$ cat src/rtl/codec_pkg.sv
// codec_pkg: shared state encoding and framing modes for the codec serial port
package codec_pkg;
  typedef enum logic [2:0] {IDLE, SYNC, WARM, RUN, HOLD} codec_state_t;
  localparam int MODE_LJ = 0;
  localparam int MODE_I2S = 1;
endpackage

$ cat src/rtl/codec_clkgen.sv
// codec_clkgen: frame counter producing MCLK/SCLK/LRCLK and one-clk-early edge strobes
module codec_clkgen #(
  parameter int SCLK_DIV_LOG2 = 4,
  parameter int SLOT_LOG2 = 4,
  parameter int MCLK_BIT = 1
) (
  input  logic clk,
  input  logic rst,
  input  logic run,
  output logic MCLK,
  output logic SCLK,
  output logic LRCLK,
  output logic sclk_rise,
  output logic sclk_fall,
  output logic lr_rise,
  output logic lr_fall
);
  localparam int CNT_W = SCLK_DIV_LOG2 + SLOT_LOG2 + 2;
  logic [CNT_W-1:0] cnt;
  always_ff @(posedge clk or posedge rst)
    if (rst) cnt <= {1'b1, {(CNT_W-1){1'b0}}};
    else if (run) cnt <= cnt + CNT_W'(1);
  assign MCLK = cnt[MCLK_BIT];
  assign SCLK = cnt[SCLK_DIV_LOG2];
  assign LRCLK = cnt[CNT_W-1];
  // strobes mark the clk before the edge so registered logic updates on the edge itself
  assign sclk_rise = cnt[SCLK_DIV_LOG2:0] == {1'b0, {SCLK_DIV_LOG2{1'b1}}};
  assign sclk_fall = &cnt[SCLK_DIV_LOG2:0];
  assign lr_rise = cnt == {1'b0, {(CNT_W-1){1'b1}}};
  assign lr_fall = &cnt;
endmodule

$ cat src/rtl/codec_serial_port.sv
// codec_serial_port: parametrised stereo codec serial interface with warm-up and frame-aligned enable
module codec_serial_port import codec_pkg::*; #(
  parameter int DATA_W = 16,
  parameter int SCLK_DIV_LOG2 = 4,
  parameter int SLOT_LOG2 = 4,
  parameter int MCLK_BIT = 1,
  parameter int MODE = MODE_LJ,
  parameter int WARMUP_FRAMES = 1
) (
  input  logic              clk,
  input  logic              rst,
  input  logic              enable,
  input  logic [DATA_W-1:0] lft_out,
  input  logic [DATA_W-1:0] rht_out,
  input  logic              SDout,
  output logic [DATA_W-1:0] lft_in,
  output logic [DATA_W-1:0] rht_in,
  output logic              valid,
  output logic              LRCLK,
  output logic              SCLK,
  output logic              MCLK,
  output logic              RSTn,
  output logic              SDin
);
  localparam int SR_W = DATA_W + MODE;
  localparam int BC_W = SLOT_LOG2 + 1;
  codec_state_t state, state_nx;
  logic sclk_rise, sclk_fall, lr_rise, lr_fall, keep;
  logic [7:0] frames;
  logic [DATA_W-1:0] lbuf, rbuf, rx_sr, lhold;
  logic [SR_W-1:0] tx_sr;
  logic [BC_W-1:0] bit_cnt;

  codec_clkgen #(
    .SCLK_DIV_LOG2(SCLK_DIV_LOG2),
    .SLOT_LOG2(SLOT_LOG2),
    .MCLK_BIT(MCLK_BIT)
  ) u_clkgen (
    .clk(clk),
    .rst(rst),
    .run(state != IDLE),
    .MCLK(MCLK),
    .SCLK(SCLK),
    .LRCLK(LRCLK),
    .sclk_rise(sclk_rise),
    .sclk_fall(sclk_fall),
    .lr_rise(lr_rise),
    .lr_fall(lr_fall)
  );

  always_comb begin
    state_nx = state;
    case (state)
      IDLE: state_nx = SYNC;
      SYNC: state_nx = LRCLK ? SYNC : WARM;
      WARM: state_nx = (lr_rise && frames == 8'(WARMUP_FRAMES - 1)) ? RUN : WARM;
      RUN:  state_nx = (lr_rise && !enable) ? HOLD : RUN;
      HOLD: state_nx = (lr_rise && enable) ? RUN : HOLD;
      default: state_nx = IDLE;
    endcase
  end

  // I2S drops the first bit period of each slot on receive
  assign keep = bit_cnt != '0 || MODE == MODE_LJ;
  assign SDin = state == RUN && tx_sr[SR_W-1];

  always_ff @(posedge clk or posedge rst)
    if (rst) begin
      state <= IDLE;
      frames <= '0;
      RSTn <= 1'b0;
      valid <= 1'b0;
      lbuf <= '0;
      rbuf <= '0;
      tx_sr <= '0;
      rx_sr <= '0;
      lhold <= '0;
      bit_cnt <= '0;
      lft_in <= '0;
      rht_in <= '0;
    end else begin
      state <= state_nx;
      frames <= (state == WARM) ? frames + 8'(lr_rise) : '0;
      RSTn <= RSTn | (state == SYNC && !LRCLK);
      valid <= lr_rise && state == RUN;
      if (valid) begin
        lbuf <= lft_out;
        rbuf <= rht_out;
      end
      // the extra top bit in I2S mode is a zero that delays the MSB by one SCLK
      if (lr_rise) tx_sr <= SR_W'(lbuf);
      else if (lr_fall) tx_sr <= SR_W'(rbuf);
      else if (sclk_fall) tx_sr <= tx_sr << 1;
      if (lr_rise || lr_fall) bit_cnt <= '0;
      else if (sclk_rise && bit_cnt != BC_W'(SR_W)) begin
        bit_cnt <= bit_cnt + BC_W'(1);
        if (keep) rx_sr <= {rx_sr[DATA_W-2:0], SDout};
      end
      if (lr_fall) lhold <= rx_sr;
      if (lr_rise && state == RUN) begin
        lft_in <= lhold;
        rht_in <= rx_sr;
      end
    end
endmodule

$ cat config.mk
export PLATFORM = asap7
export DESIGN_NAME = codec_serial_port
export DESIGN_NICKNAME = d
export VERILOG_FILES = /design/src/rtl/codec_pkg.sv /design/src/rtl/codec_clkgen.sv /design/src/rtl/codec_serial_port.sv
export SDC_FILE = /design/constraint.sdc
export NUM_CORES = 1
export LEC_CHECK = 0
export ABC_AREA = 0
export BUFFER_PORTS_ARGS = -buffer_cell BUFx2_ASAP7_75t_R
export CAP_MARGIN = 20
export CORE_MARGIN = 1
export CORE_UTILIZATION = 55
export CORNER = BC
export CTS_CLUSTER_SIZE = 16
export DETAILED_ROUTE_END_ITERATION = 12
export PLACE_DENSITY_LB_ADDON = 0.1
export RECOVER_POWER = 50
export SYNTH_ARGS = -nofsm -noshare
export SYNTH_HDL_FRONTEND = slang
export SYNTH_HIERARCHICAL = 1
export SYNTH_MINIMUM_KEEP_SIZE = 0
export SYNTH_SLANG_ARGS = --single-unit
$ cat constraint.sdc
# times in ps, capacitances in fF
create_clock -name clk -period 370 [get_ports clk]
set_input_delay 37 -clock clk [delete_from_list [all_inputs] [get_ports clk]]
set_output_delay 37 -clock clk [all_outputs]
set_load 1 [all_outputs]
== Word-level counts from Yosys, hierarchy flattened ==
Cells that the tools add are included.

* Bitwise gates (word level): 2
* Muxes and demuxes: 11
* Reductions and logical operators: 18
* $add $sub $neg: 3
* Equality and inequality tests: 7

{| class="wikitable"
|+ Operators with widths
! operator !! count
|-
| 16-bit two-way mux || 3
|-
| 3-bit one-hot mux with 5 select lines || 1
|-
| 10-bit by 1-bit adder with 10-bit output (second input constant) || 1
|-
| 10-bit by 9-bit == test with 1-bit output (second input constant) || 1
|-
| 5-bit two-way mux || 2
|-
| 10-bit AND reduction || 1
|-
| 8-bit by 1-bit adder with 8-bit output || 1
|-
| 8-bit zero test || 1
|-
| 8-bit two-way mux || 1
|-
| 1-bit logical AND || 7
|-
| 3-bit by 2-bit == test with 1-bit output (second input constant) || 2
|-
| 3-bit two-way mux || 2
|-
| 3-bit nonzero test || 2
|-
| 5-bit by 1-bit adder with 5-bit output (second input constant) || 1
|-
| 5-bit by 4-bit == test with 1-bit output (second input constant) || 1
|-
| 5-bit != test (second input constant) || 1
|-
| 5-bit AND reduction || 1
|-
| 3-bit by 1-bit == test with 1-bit output (second input constant) || 1
|-
| 3-bit == test (second input constant) || 1
|-
| 3-bit zero test || 1
|-
| 1-bit zero test || 2
|-
| 2-bit two-way mux || 1
|-
| 2-bit AND reduction || 1
|-
| 2-bit nonzero test || 1
|-
| 4 further kinds || 4
|}

* Output and inout port bits: 38
* Register bits: 140
* Word-level logic and storage cells: 54

== Depth between registers and ports, before layout ==
Gate-level depths: netlist of the first run.

* Word-level depth: 4
* Depth in mapped cells: 10
* Mapped depth without buffers: 7

== By module ==
Netlist of the first run, hierarchy kept.

{| class="wikitable"
|+ By module, submodules not included
! module !! cells an instance !! times used !! area each (sq um)
|-
| codec_serial_port || 552 || 1 || 87.582
|-
| codec_clkgen || 47 || 1 || 7.567
|}

== Worst setup path before layout of the first run ==
OpenSTA, ideal clock, no wires.

* Path kind: register -> register
* Start point: reg u_clkgen.cnt[0]
* End point: reg tx_sr[15]
* Period minus slack after synthesis: 241.5 ps
* Cell stages (with the launch flop): 11
* Data required time: 354.8 ps
* Arrival: 226.2 ps
* Setup slack: 128.5 ps
* Buffers on the path: 3
* Cells stage by stage: DFFASRHQNx1 -> OR4x1 -> BUFx6f -> OR3x1 -> INVx1 -> BUFx3 -> INVx1 -> BUFx3 -> AO21x1 -> OA211x2 -> AOI21x1

* Cells in the longest elaborated chain, start to end: 3
* Elaborated cells between the ends (all ways): 6
* Classes of those cells: eq/ne: 1; mux: 2; reduce/logical: 3

{| class="wikitable"
|+ RTL lines
! what !! RTL line !! RTL
|-
| start, declared || codec_clkgen.sv:19 || <nowiki>logic [CNT_W-1:0] cnt;</nowiki>
|-
| start signal, assigned || codec_clkgen.sv:21 || <nowiki>if (rst) cnt <= {1'b1, {(CNT_W-1){1'b0}}};</nowiki>
|-
| start signal, assigned || codec_clkgen.sv:22 || <nowiki>else if (run) cnt <= cnt + CNT_W'(1);</nowiki>
|-
| 10-bit AND reduction * || codec_clkgen.sv:30 || <nowiki>assign lr_fall = &cnt;</nowiki>
|-
| named net lr_fall || codec_serial_port.sv:28 || <nowiki>logic sclk_rise, sclk_fall, lr_rise, lr_fall, keep;</nowiki>
|-
| 16-bit two-way mux || codec_serial_port.sv:92 || <nowiki>else if (lr_fall) tx_sr <= SR_W'(rbuf);</nowiki>
|-
| 16-bit two-way mux || codec_serial_port.sv:91 || <nowiki>if (lr_rise) tx_sr <= SR_W'(lbuf);</nowiki>
|-
| end signal, assigned || codec_serial_port.sv:91 ||
|-
| end signal, assigned || codec_serial_port.sv:92 ||
|-
| end signal, assigned || codec_serial_port.sv:93 || <nowiki>else if (sclk_fall) tx_sr <= tx_sr << 1;</nowiki>
|-
| end, declared || codec_serial_port.sv:31 || <nowiki>logic [SR_W-1:0] tx_sr;</nowiki>
|}

Mark *: on every way through the listed nets, which the timed path passes. The rest lies on a longest branch.
A chain may end at the register's enable or synchronous reset.

== Worst setup path in the final report of the first run ==
* Start point: reg u_clkgen.cnt[0]
* End point: reg rht_in[15]

* Cells in the longest elaborated chain, start to end: 2

{| class="wikitable"
|+ RTL lines
! what !! RTL line !! RTL
|-
| 10-bit by 9-bit == test with 1-bit output || codec_clkgen.sv:29 || <nowiki>assign lr_rise = cnt == {1'b0, {(CNT_W-1){1'b1}}};</nowiki>
|-
| named net lr_rise || codec_serial_port.sv:28 ||
|-
| 1-bit logical AND || codec_serial_port.sv:100 || <nowiki>if (lr_rise && state == RUN) begin</nowiki>
|-
| end signal, assigned || codec_serial_port.sv:102 || <nowiki>rht_in <= rx_sr;</nowiki>
|-
| end, declared || codec_serial_port.sv:17 || <nowiki>output logic [DATA_W-1:0] rht_in,</nowiki>
|}

The timed path passes the listed nets, and every way through them passes these cells.

==> results.toml, run 1 <==
[status]
status = "finished clean"

[power]
total_power_mw = 0.926
p_sw_share_pct = 28.1
clockPowerShare_pct = 60.4
cell_internal_pwr_mw = 0.666
ir_worst_vdd_mv = 3.31
pwr-share-seq_pct = 34.2
p_leak_nw = 59.8
p_comb_share_pct = 5.4
p_sw_mw = 0.261
p_per_area_nw_per_um2 = 7940

[yosys]
synthArstFlopShare_pct = 100
syn_avg_cell_area_sq_um = 0.159
synth_fa_ha_area_share_pct = 0
ys_top_cells_by_area = "DFFASRHQNx1 (56%), NAND2x1 (6.5%), OA21x2 (6.2%), AOI21x1 (5.9%), AND2x2 (5.5%)"
synth_warnings = 33
synth_seq_area_share_pct = 55.8
netlist_area_sq_um = 95.1
synthXorXnorAreaFrac_pct = 2.02
synth_compound_area_share_pct = 18.2
ys.flop_type = "DFFASRHQNx1"
synth_comb_area_leader = "compound AO/OA/AOI/OAI gates"
ys_types = 29
synth_top_cell_by_area = "DFFASRHQNx1"
syn_inst = 599
ys_ff_latch = 140
yosys.area.top_type_share_pct = 55.8
synth_simple_gate_area_share_pct = 17.9

[setup_path]
r2r-start = "u_clkgen/cnt[0]"
rrSetupSlack_ps = 70
rr_endpoint = "rht_in[15]"
worstPathArrival_ps = 346
required_ps = 416
critPathMaxFanout = 35
critical_path_class = "flip-flop to flip-flop"
critPathLaunchType = "flip-flop"
worst_setup_path_end_kind = "flip-flop"
r2r_cells = 5

[clocking]
cts_resized = 0
clkSinkCount = 140
cts-htree-levels = 4
numCtsBuffers = 17
clkSlewWorstSetupHoldPaths_ps = 11
root_buffer = "BUFx4"
clk_latency_ps = 62
cts_buffer_depth = 2
cts_tree = "done"

[hold_path]
hold_depth = 3
hold_path.class = "input pin to flip-flop"
min_to = "rbuf[1]"
hp-start = "rht_out[1]"

[floorplanning]
num_rows = 48
io_pins = 74
start_util_pct = 55.9
core-area_sq_um = 170
die-area_sq_um = 230
chipHeight_microns = 15.2
die_w_microns = 15.2

[sta]
post-route-period-util_pct = 81.1
hold_viol = 0
rsz0062_at_grt = "no"
fin_tns_setup_ps = 0
skew_ps = 4.18
finalSetupViolCount = 0
tightestPinTransition_ps = 210
max_slew_margin_pct = 34.5
finalMaxSlewViolations = 0
fin_crit_ps = 300
max_freq_mhz = 3330

[flow_run]
maxCapViolCount = 0

[drt]
drtIter0Drc = 117
postRouteAntennaNets = 0
dr.pass1.iters = 4
vias_per_cell = 6.30
routed_wl_microns = 1600
vias = 6136
wl_per_cell_microns = 1.64
drc = 0

[cells_and_area]
area_growth_pct = 22.6
drive_above_1_share_pct = 38.4
num-fill-cells = 889
final_common_cell = "BUFx2"
final_cell_mix = "BUFx2 (141), DFFASRHQNx1 (140), TIEHIx1 (140), NAND2x1 (71), AND2x2 (60)"
multiInputGateArea_sq_um = 36.3
seq_area_sq_um = 53.1
final_nets = 902
antennaDiodeCount = 0

[global_routing]
grt_max_degree = 57
grt_pass1_vias = 5848
grt_pass1_wl_microns = 2680
overflow = 0
grt_usage_pct = 8.87

[placement]
hpwl_microns = 1090
numPortBuffers = 73
gp_congestion = 0.545
routing by layer:
layer | up-vias | track usage (%) | routed length [microns]
M1 | 2355 | - | -
M2 | 3408 | 19.3 | 591
M3 | 310 | 18.6 | 840
M4 | 63 | 2.83 | 117
M5 | 0 | 2.76 | 51
M6 | 0 | 0 | 0
M7 | - | 0 | 0
repair_timing:
item / in CTS / in global routing
hold endpoints to repair: 67 / 13
setup buffers: 0 / 0
hold buffers: 51 / 13
metrics by stage:
stage,std cells,area [sq um],worst slack [ps],utilization (%),hold WS [ps]
floorplan,737,101,91.0,-,35.5
global placement,878,107,87.0,62.9,37.2
detailed placement,879,107,83.9,63.1,37.4
CTS,961,116,80.4,68.2,0.0635
global route,974,117,65.0,68.6,-0.249
finish,974,117,69.9,68.6,1.99
kinds of logic after synthesis:
kind of cell	after synthesis
simple gates	189
xor+xnor	12
other cells	2
flops	140
buf+inv	95
compound gates	161
worst max path at each step:
stage / start / endpoint / slack, ps / depth (start not counted)
after floorplan: rst / RSTn / 91 / 1
after global placement: u_clkgen/cnt[0] / lhold[11] / 87 / 7
after detailed placement: u_clkgen/cnt[0] / tx_sr[5] / 84 / 8
after CTS: u_clkgen/cnt[0] / tx_sr[15] / 80 / 8
after global routing: u_clkgen/cnt[0] / lhold[10] / 65 / 7
final: u_clkgen/cnt[0] / rht_in[15] / 70 / 5
final cells by class:
cell class	instances	share of cell area, %
Sequential cell	140	45.5
Multi-Input combinational cell	362	31.1
Timing Repair Buffer	145	9.23
Tie cell	140	5.25
Clock buffer	22	3.65
Tap cell	96	2.40
Inverter	60	2.26
Clock inverter	9	0.613
synthesized netlist by cell type, types with 8 or more instances:
library cell and n:
BUFx3 10, OAI21x1 8, AND2x2 60, OA211x2 18
OR2x2 9, AO21x1 27, BUFx2 19, INVx1 59
AOI21x1 48, DFFASRHQNx1 140, AND3x1 12, OR4x1 8
NAND2x1 71, OR3x1 12, OA21x2 58
power groups by stage:
stage	registers, mW	logic, mW	clock network (mW)
final	0.317	0.0497	0.560
after detailed placement	0.324	0.0360	0
after floorplan	0.324	0.0229	0
after global placement	0.324	0.0344	0
after CTS	0.317	0.0477	0.565
after global routing	0.316	0.0531	0.583
state kept, by name, summed over array words and instances (netlist names):
name / cells
RSTn: 1
valid: 1
frames: 8
rx_sr: 16
rht_in: 16
rbuf: 16
u_clkgen/cnt: 10
lhold: 16
bit_cnt: 5
tx_sr: 16
lft_in: 16
lbuf: 16
state: 3
worst max-delay path: stages, from the launching register on:
cell and delay (ps):
DFFASRHQNx1 54, OR4x1 52, NOR3x1 46, AND4x2 52, BUFx6f 31, OA21x2 24
No activity file was read; power rests on OpenSTA's default activity.
==> run 2: changes to the inputs <==
--- a/config.mk
+++ b/config.mk
@@ -5,7 +5,7 @@
 export SDC_FILE = /design/constraint.sdc
 export NUM_CORES = 1
 export LEC_CHECK = 0
-export ABC_AREA = 0
+export ABC_AREA = 1
 export BUFFER_PORTS_ARGS = -buffer_cell BUFx2_ASAP7_75t_R
 export CAP_MARGIN = 20
 export CORE_MARGIN = 1
==> constraint.sdc (replaced) <==
# times in ps, capacitances in fF
create_clock -name clk -period 290 [get_ports clk]
set_input_delay 29 -clock clk [delete_from_list [all_inputs] [get_ports clk]]
set_output_delay 29 -clock clk [all_outputs]
set_load 1 [all_outputs]
==> results.toml, run 2 <==
[yosys]
yosysMostFrequentCell = "DFFASRHQNx1"
yosys.area.top_type_share_pct = 53.6
ys_top_cells_by_area = "DFFASRHQNx1 (54%), NOR2x1 (11%), AO21x1 (7.2%), OAI21x1 (6.4%), INVx1 (3.7%)"
synthArstFlopShare_pct = 100
syn_inst = 646
synth_top_cell_by_area = "DFFASRHQNx1"
netlist_area_sq_um = 98.9
syn_avg_cell_area_sq_um = 0.153
synthTopCellsByCount = "DFFASRHQNx1 (140), NOR2x1 (127), INVx1 (84)"
synth_warnings = 33
synth_seq_area_share_pct = 53.6
ys_types = 36
ys.flop_type = "DFFASRHQNx1"
ys_ff_latch = 140

[sta]
post-route-period-util_pct = 95.9
fin_crit_ps = 278
fin_tns_setup_ps = 0
hold_viol = 0
rsz0062_at_grt = "no"
finalSetupViolCount = 0
skew_ps = 4.26
finalMaxSlewViolations = 0
tightestPinTransition_ps = 283
max_freq_mhz = 3600
whs_ps = 2.81
max_slew_margin_pct = 11.4

[floorplanning]
start_util_pct = 56.1
core-area_sq_um = 176
die-area_sq_um = 237
chipHeight_microns = 15.4
num_rows = 49
die_w_microns = 15.4
io_pins = 74

[setup_path]
worst_setup_path_end_kind = "flip-flop"
critPathMaxFanout = 19
critPathLaunchType = "flip-flop"
rrSetupSlack_ps = 12
required_ps = 343
cpMaxStageDelayCell = "DFFASRHQNx1"
critical_path_class = "flip-flop to flip-flop"
slowest_delay_ps = 57
worstPathArrival_ps = 331
path_cells = "NOR2x1 -> NAND2x1 -> INVx1 -> AND4x1 -> NOR2x2 -> INVx5 -> OR2x2 -> AOI21x1"

[power]
cell_internal_pwr_mw = 0.830
p_comb_share_pct = 5.8
clockPowerShare_pct = 60.4
p_sw_share_pct = 31.0
p_per_area_nw_per_um2 = 9710
p_leak_nw = 59.8
pwr-share-seq_pct = 33.8
ir_worst_vdd_mv = 3.55
p_sw_mw = 0.373

[placement]
numPortBuffers = 73
gp_congestion = 0.548
dp_cells = 939
hpwl_microns = 1150

[clocking]
clkSlewWorstSetupHoldPaths_ps = 13
numCtsBuffers = 17
clkSinkCount = 140
cts-htree-levels = 4
cts_resized = 0
root_buffer = "BUFx4"
cts_tree = "done"
cts_buffer_depth = 2
clk_latency_ps = 63

[cells_and_area]
num-fill-cells = 893
final_common_cell = "BUFx2"
final_nets = 987
stdcell_count = 1062
drive_above_1_share_pct = 27.4
final_cell_mix = "BUFx2 (166), DFFASRHQNx1 (140), TIEHIx1 (140), NOR2x1 (127), INVx1 (84)"
antennaDiodeCount = 0
area_growth_pct = 25.3

[drt]
postRouteAntennaNets = 0
routed_wl_microns = 1690
wl_per_cell_microns = 1.59
drtIter0Drc = 179
vias = 6526
drc = 0
vias_per_cell = 6.15
dr.pass1.iters = 4

[status]
status = "finished clean"

[global_routing]
grt_pass1_wl_microns = 2870
grt_pass1_vias = 6183
overflow = 0
grt_max_degree = 75
grt_usage_pct = 8.97

[flow_run]
maxCapViolCount = 0

[hold_path]
hold_path.class = "input pin to flip-flop"
==> run 2: cell types whose count changed after synthesis, sizes merged, moves of 11 or more <==
cell and change:
AND2 -49, AO21 +54, AOI21 -40, AOI22 +15
INV +31, NAND2 -50, NAND3 +12, NOR2 +124
OA21 -41, OA211 -17, OAI21 +46, OR3 -11
==> run 2: through the flow <==
stage / setup WS (ps) / power [mW] / instance area (sq um) / util [%]
after global placement: 23.8 / 0.461 / 112 / 63.4
after global routing: 3.52 / 1.24 / 124 / 70.2
after floorplan: 19.0 / 0.447 / 105 / -
final: 12.0 / 1.20 / 124 / 70.2
after detailed placement: 19.6 / 0.462 / 112 / 63.4
after CTS: 13.6 / 1.21 / 123 / 69.8
==> run 2: layer usage <==
metal	track usage, %	vias up	wire, microns
M7	0	-	0
M6	0	0	0
M5	2.76	0	45
M4	2.59	47	125
M3	18.5	302	878
M2	20.2	3651	641
M1	-	2526	-
==> run 2: kinds of logic (layout without fill, tap and decap cells) <==
family	after synthesis	in the layout	synth area share [%]
AO/OA/AOI/OAI	179	179	19.0
XOR/XNOR	8	8	1.30
buffers and inverters	123	303	7.12
flip-flops	140	140	53.6
other	2	140	0.0884
AND/OR/NAND/NOR	194	194	18.8
==> run 2: final timing paths <==
check                                 from               to  cells past startpoint
max                        u_clkgen/cnt[0]       bit_cnt[0]                      8
min                             rht_out[4]          rbuf[4]                      4
max reg2reg                u_clkgen/cnt[0]       bit_cnt[0]                      8
min reg2reg                           RSTn             RSTn                      1
max in group asynchronous              rst          rbuf[3]                      5
min in group asynchronous              rst  u_clkgen/cnt[8]                      4
==> run 2: final cells by class <==
class	instances	area [sq um]	area share [%]
Clock inverter	13	1.71	1.38
Tie cell	140	6.12	4.94
Clock buffer	19	3.78	3.05
Timing Repair Buffer	180	13.4	10.8
Inverter	91	4.17	3.36
Multi-Input combinational cell	381	38.8	31.3
Sequential cell	140	53.1	42.8
Tap cell	98	2.86	2.31
==> run 2: power groups by stage <==
stage	Clock, mW	Sequential, mW	Combinational (mW)
2_1_floorplan	0	0.417	0.0298
3_3_place_gp	0	0.417	0.0445
3_5_place_dp	0	0.417	0.0448
4_1_cts	0.733	0.407	0.0651
5_1_grt	0.756	0.407	0.0743
6_report	0.726	0.407	0.0696
==> run 2: what timing repair did <==
action,in CTS,in global routing
hold buffers,78,13
hold endpoints to repair,60,13
setup buffers,0,0
==> run 2: worst max-delay path: cells and delay by family (launching register included) <==
family                 cells  cell delay (ps)
flip-flops                 1               57
AO/OA/AOI/OAI              1               13
AND/OR/NAND/NOR            5              151
buffers and inverters      2               37
==> run 3: changes to the inputs <==
--- a/config.mk
+++ b/config.mk
@@ -13,7 +13,7 @@
 export CORNER = BC
 export CTS_CLUSTER_SIZE = 16
 export DETAILED_ROUTE_END_ITERATION = 12
-export PLACE_DENSITY_LB_ADDON = 0.1
+export PLACE_DENSITY_LB_ADDON = 0.25
 export RECOVER_POWER = 50
 export SYNTH_ARGS = -nofsm -noshare
 export SYNTH_HDL_FRONTEND = slang
==> results.toml, run 3 (synthesis results as in run 2) <==
[placement]
placed_cell_area_sq_um = 112
numPortBuffers = 73
gp_congestion = 0.531
hpwl_microns = 1160

[floorplanning]
chipHeight_microns = 15.4
die-area_sq_um = 237
die_w_microns = 15.4
io_pins = 74
core-area_sq_um = 176
start_util_pct = 56.1
num_rows = 49

[sta]
post-route-period-util_pct = 94.0
finalSetupViolCount = 0
fin_tns_setup_ps = 0
max_slew_margin_pct = -12.3
hold_viol = 0
finalMaxSlewViolations = 58
skew_ps = 3.93
tightestPinTransition_ps = 359
fin_crit_ps = 273
max_freq_mhz = 3670
whs_ps = 2.26
rsz0062_at_grt = "no"

[drt]
drt-m2-wl_microns = 586
vias = 6579
drtIter0Drc = 138
postRouteAntennaNets = 0
dr_wl_m3_microns = 938
drc = 0
routed_wl_microns = 1730
wl_per_cell_microns = 1.63
vias_per_cell = 6.19
dr_wl_m4_microns = 151
dr.pass1.iters = 3

[hold_path]
hold_path.class = "input pin to flip-flop"
hp-start = "lft_out[9]"

[cells_and_area]
final_common_cell = "BUFx2"
stdcell_area_sq_um = 124
drive_above_1_share_pct = 27.4
final_nets = 987
antennaDiodeCount = 0
final_cell_mix = "BUFx2 (166), DFFASRHQNx1 (140), TIEHIx1 (140), NOR2x1 (127), INVx1 (84)"
area_growth_pct = 25.9

[setup_path]
rrSetupSlack_ps = 17
worstPathArrival_ps = 318
worst_setup_path_end_kind = "flip-flop"
critical_path_class = "flip-flop to flip-flop"
required_ps = 336
critical_path.startpoint = "u_clkgen/cnt[2]"
critPathLaunchType = "flip-flop"
r2r-start = "u_clkgen/cnt[2]"
critPathMaxFanout = 19

[clocking]
cts_buffer_depth = 2
clkSlewWorstSetupHoldPaths_ps = 13
cts_resized = 0
cts_hold_buf = 71
clkSinkCount = 140
root_buffer = "BUFx4"
clk_latency_ps = 63
postCtsSetupBuffers = 0
cts_tree = "done"
numCtsBuffers = 17
cts-htree-levels = 4

[global_routing]
grt_max_degree = 58
grt_pass1_vias = 6441
grt_pass1_wl_microns = 2900
overflow = 0
grt_usage_pct = 9.12

[power]
p_leak_nw = 59.7
p_per_area_nw_per_um2 = 9560
ir_worst_vdd_mv = 4.90

[status]
status = "complete, but fails checks"
violations = "max-capacitance violations, max-slew violations"

[flow_run]
maxCapViolCount = 1
==> run 3: changes by cell type in the layout (fill, tap and decap cells not counted), sizes merged <==
cell	previous run	this run
CKINVDC	2	5
INV	102	101
BUF	199	197
==> run 3: worst paths after layout <==
path,endpoint,cells past startpoint
max,rx_sr[6],8
min reg2reg,RSTn,1
min,lbuf[9],4
max in group asynchronous,tx_sr[7],4
max reg2reg,rx_sr[6],8
min in group asynchronous,u_clkgen/cnt[8],4
==> run 3: cell type report <==
class                           instances  area (sq um)
Fill cell                             809          52.0
Multi-Input combinational cell        381          38.8
Sequential cell                       140          53.1
Clock buffer                           17          3.37
Tap cell                               98          2.86
Tie cell                              140          6.12
Inverter                               91          4.17
Timing Repair Buffer                  180          13.5
Clock inverter                         15          2.62
==> run 3: report_power, final <==
| group | total [mW] | switching [mW] | internal [mW] |
|---|---|---|---|
| Combinational | 0.0722 | 0.0429 | 0.0292 |
| Clock | 0.711 | 0.345 | 0.367 |
| Sequential | 0.407 | 0.000748 | 0.406 |
==> run 3: metrics by stage <==
step / cells / utilization (%) / setup slack (ps) / power, mW
after global routing: 1062 / 70.6 / 10.8 / 1.23
after detailed placement: 939 / 63.5 / 25.2 / 0.462
after CTS: 1042 / 69.8 / 21.5 / 1.19
after floorplan: 784 / - / 19.0 / 0.447
after global placement: 939 / 63.5 / 30.7 / 0.462
final: 1062 / 70.6 / 17.5 / 1.19
==> run 3: layer usage <==
| metal | GRT usage [%] | share of wire [%] | vias to the layer above |
|---|---|---|---|
| M1 | - | - | 2526 |
| M3 | 19.7 | 54 | 358 |
| M6 | 0 | 0 | 0 |
| M5 | 2.97 | 2.9 | 0 |
| M4 | 2.92 | 8.7 | 52 |
| M2 | 18.9 | 34 | 3643 |
| M7 | 0 | 0 | - |
==> run 3: critical path, stage by stage (launching register included) <==
cell and delay [ps]:
DFFASRHQNx1 48, NOR2x1 23, NAND2x1 24, INVx1 12, AND4x1 22, NOR2x2 27
INVx5 21, OR2x2 50, OAI21x1 17
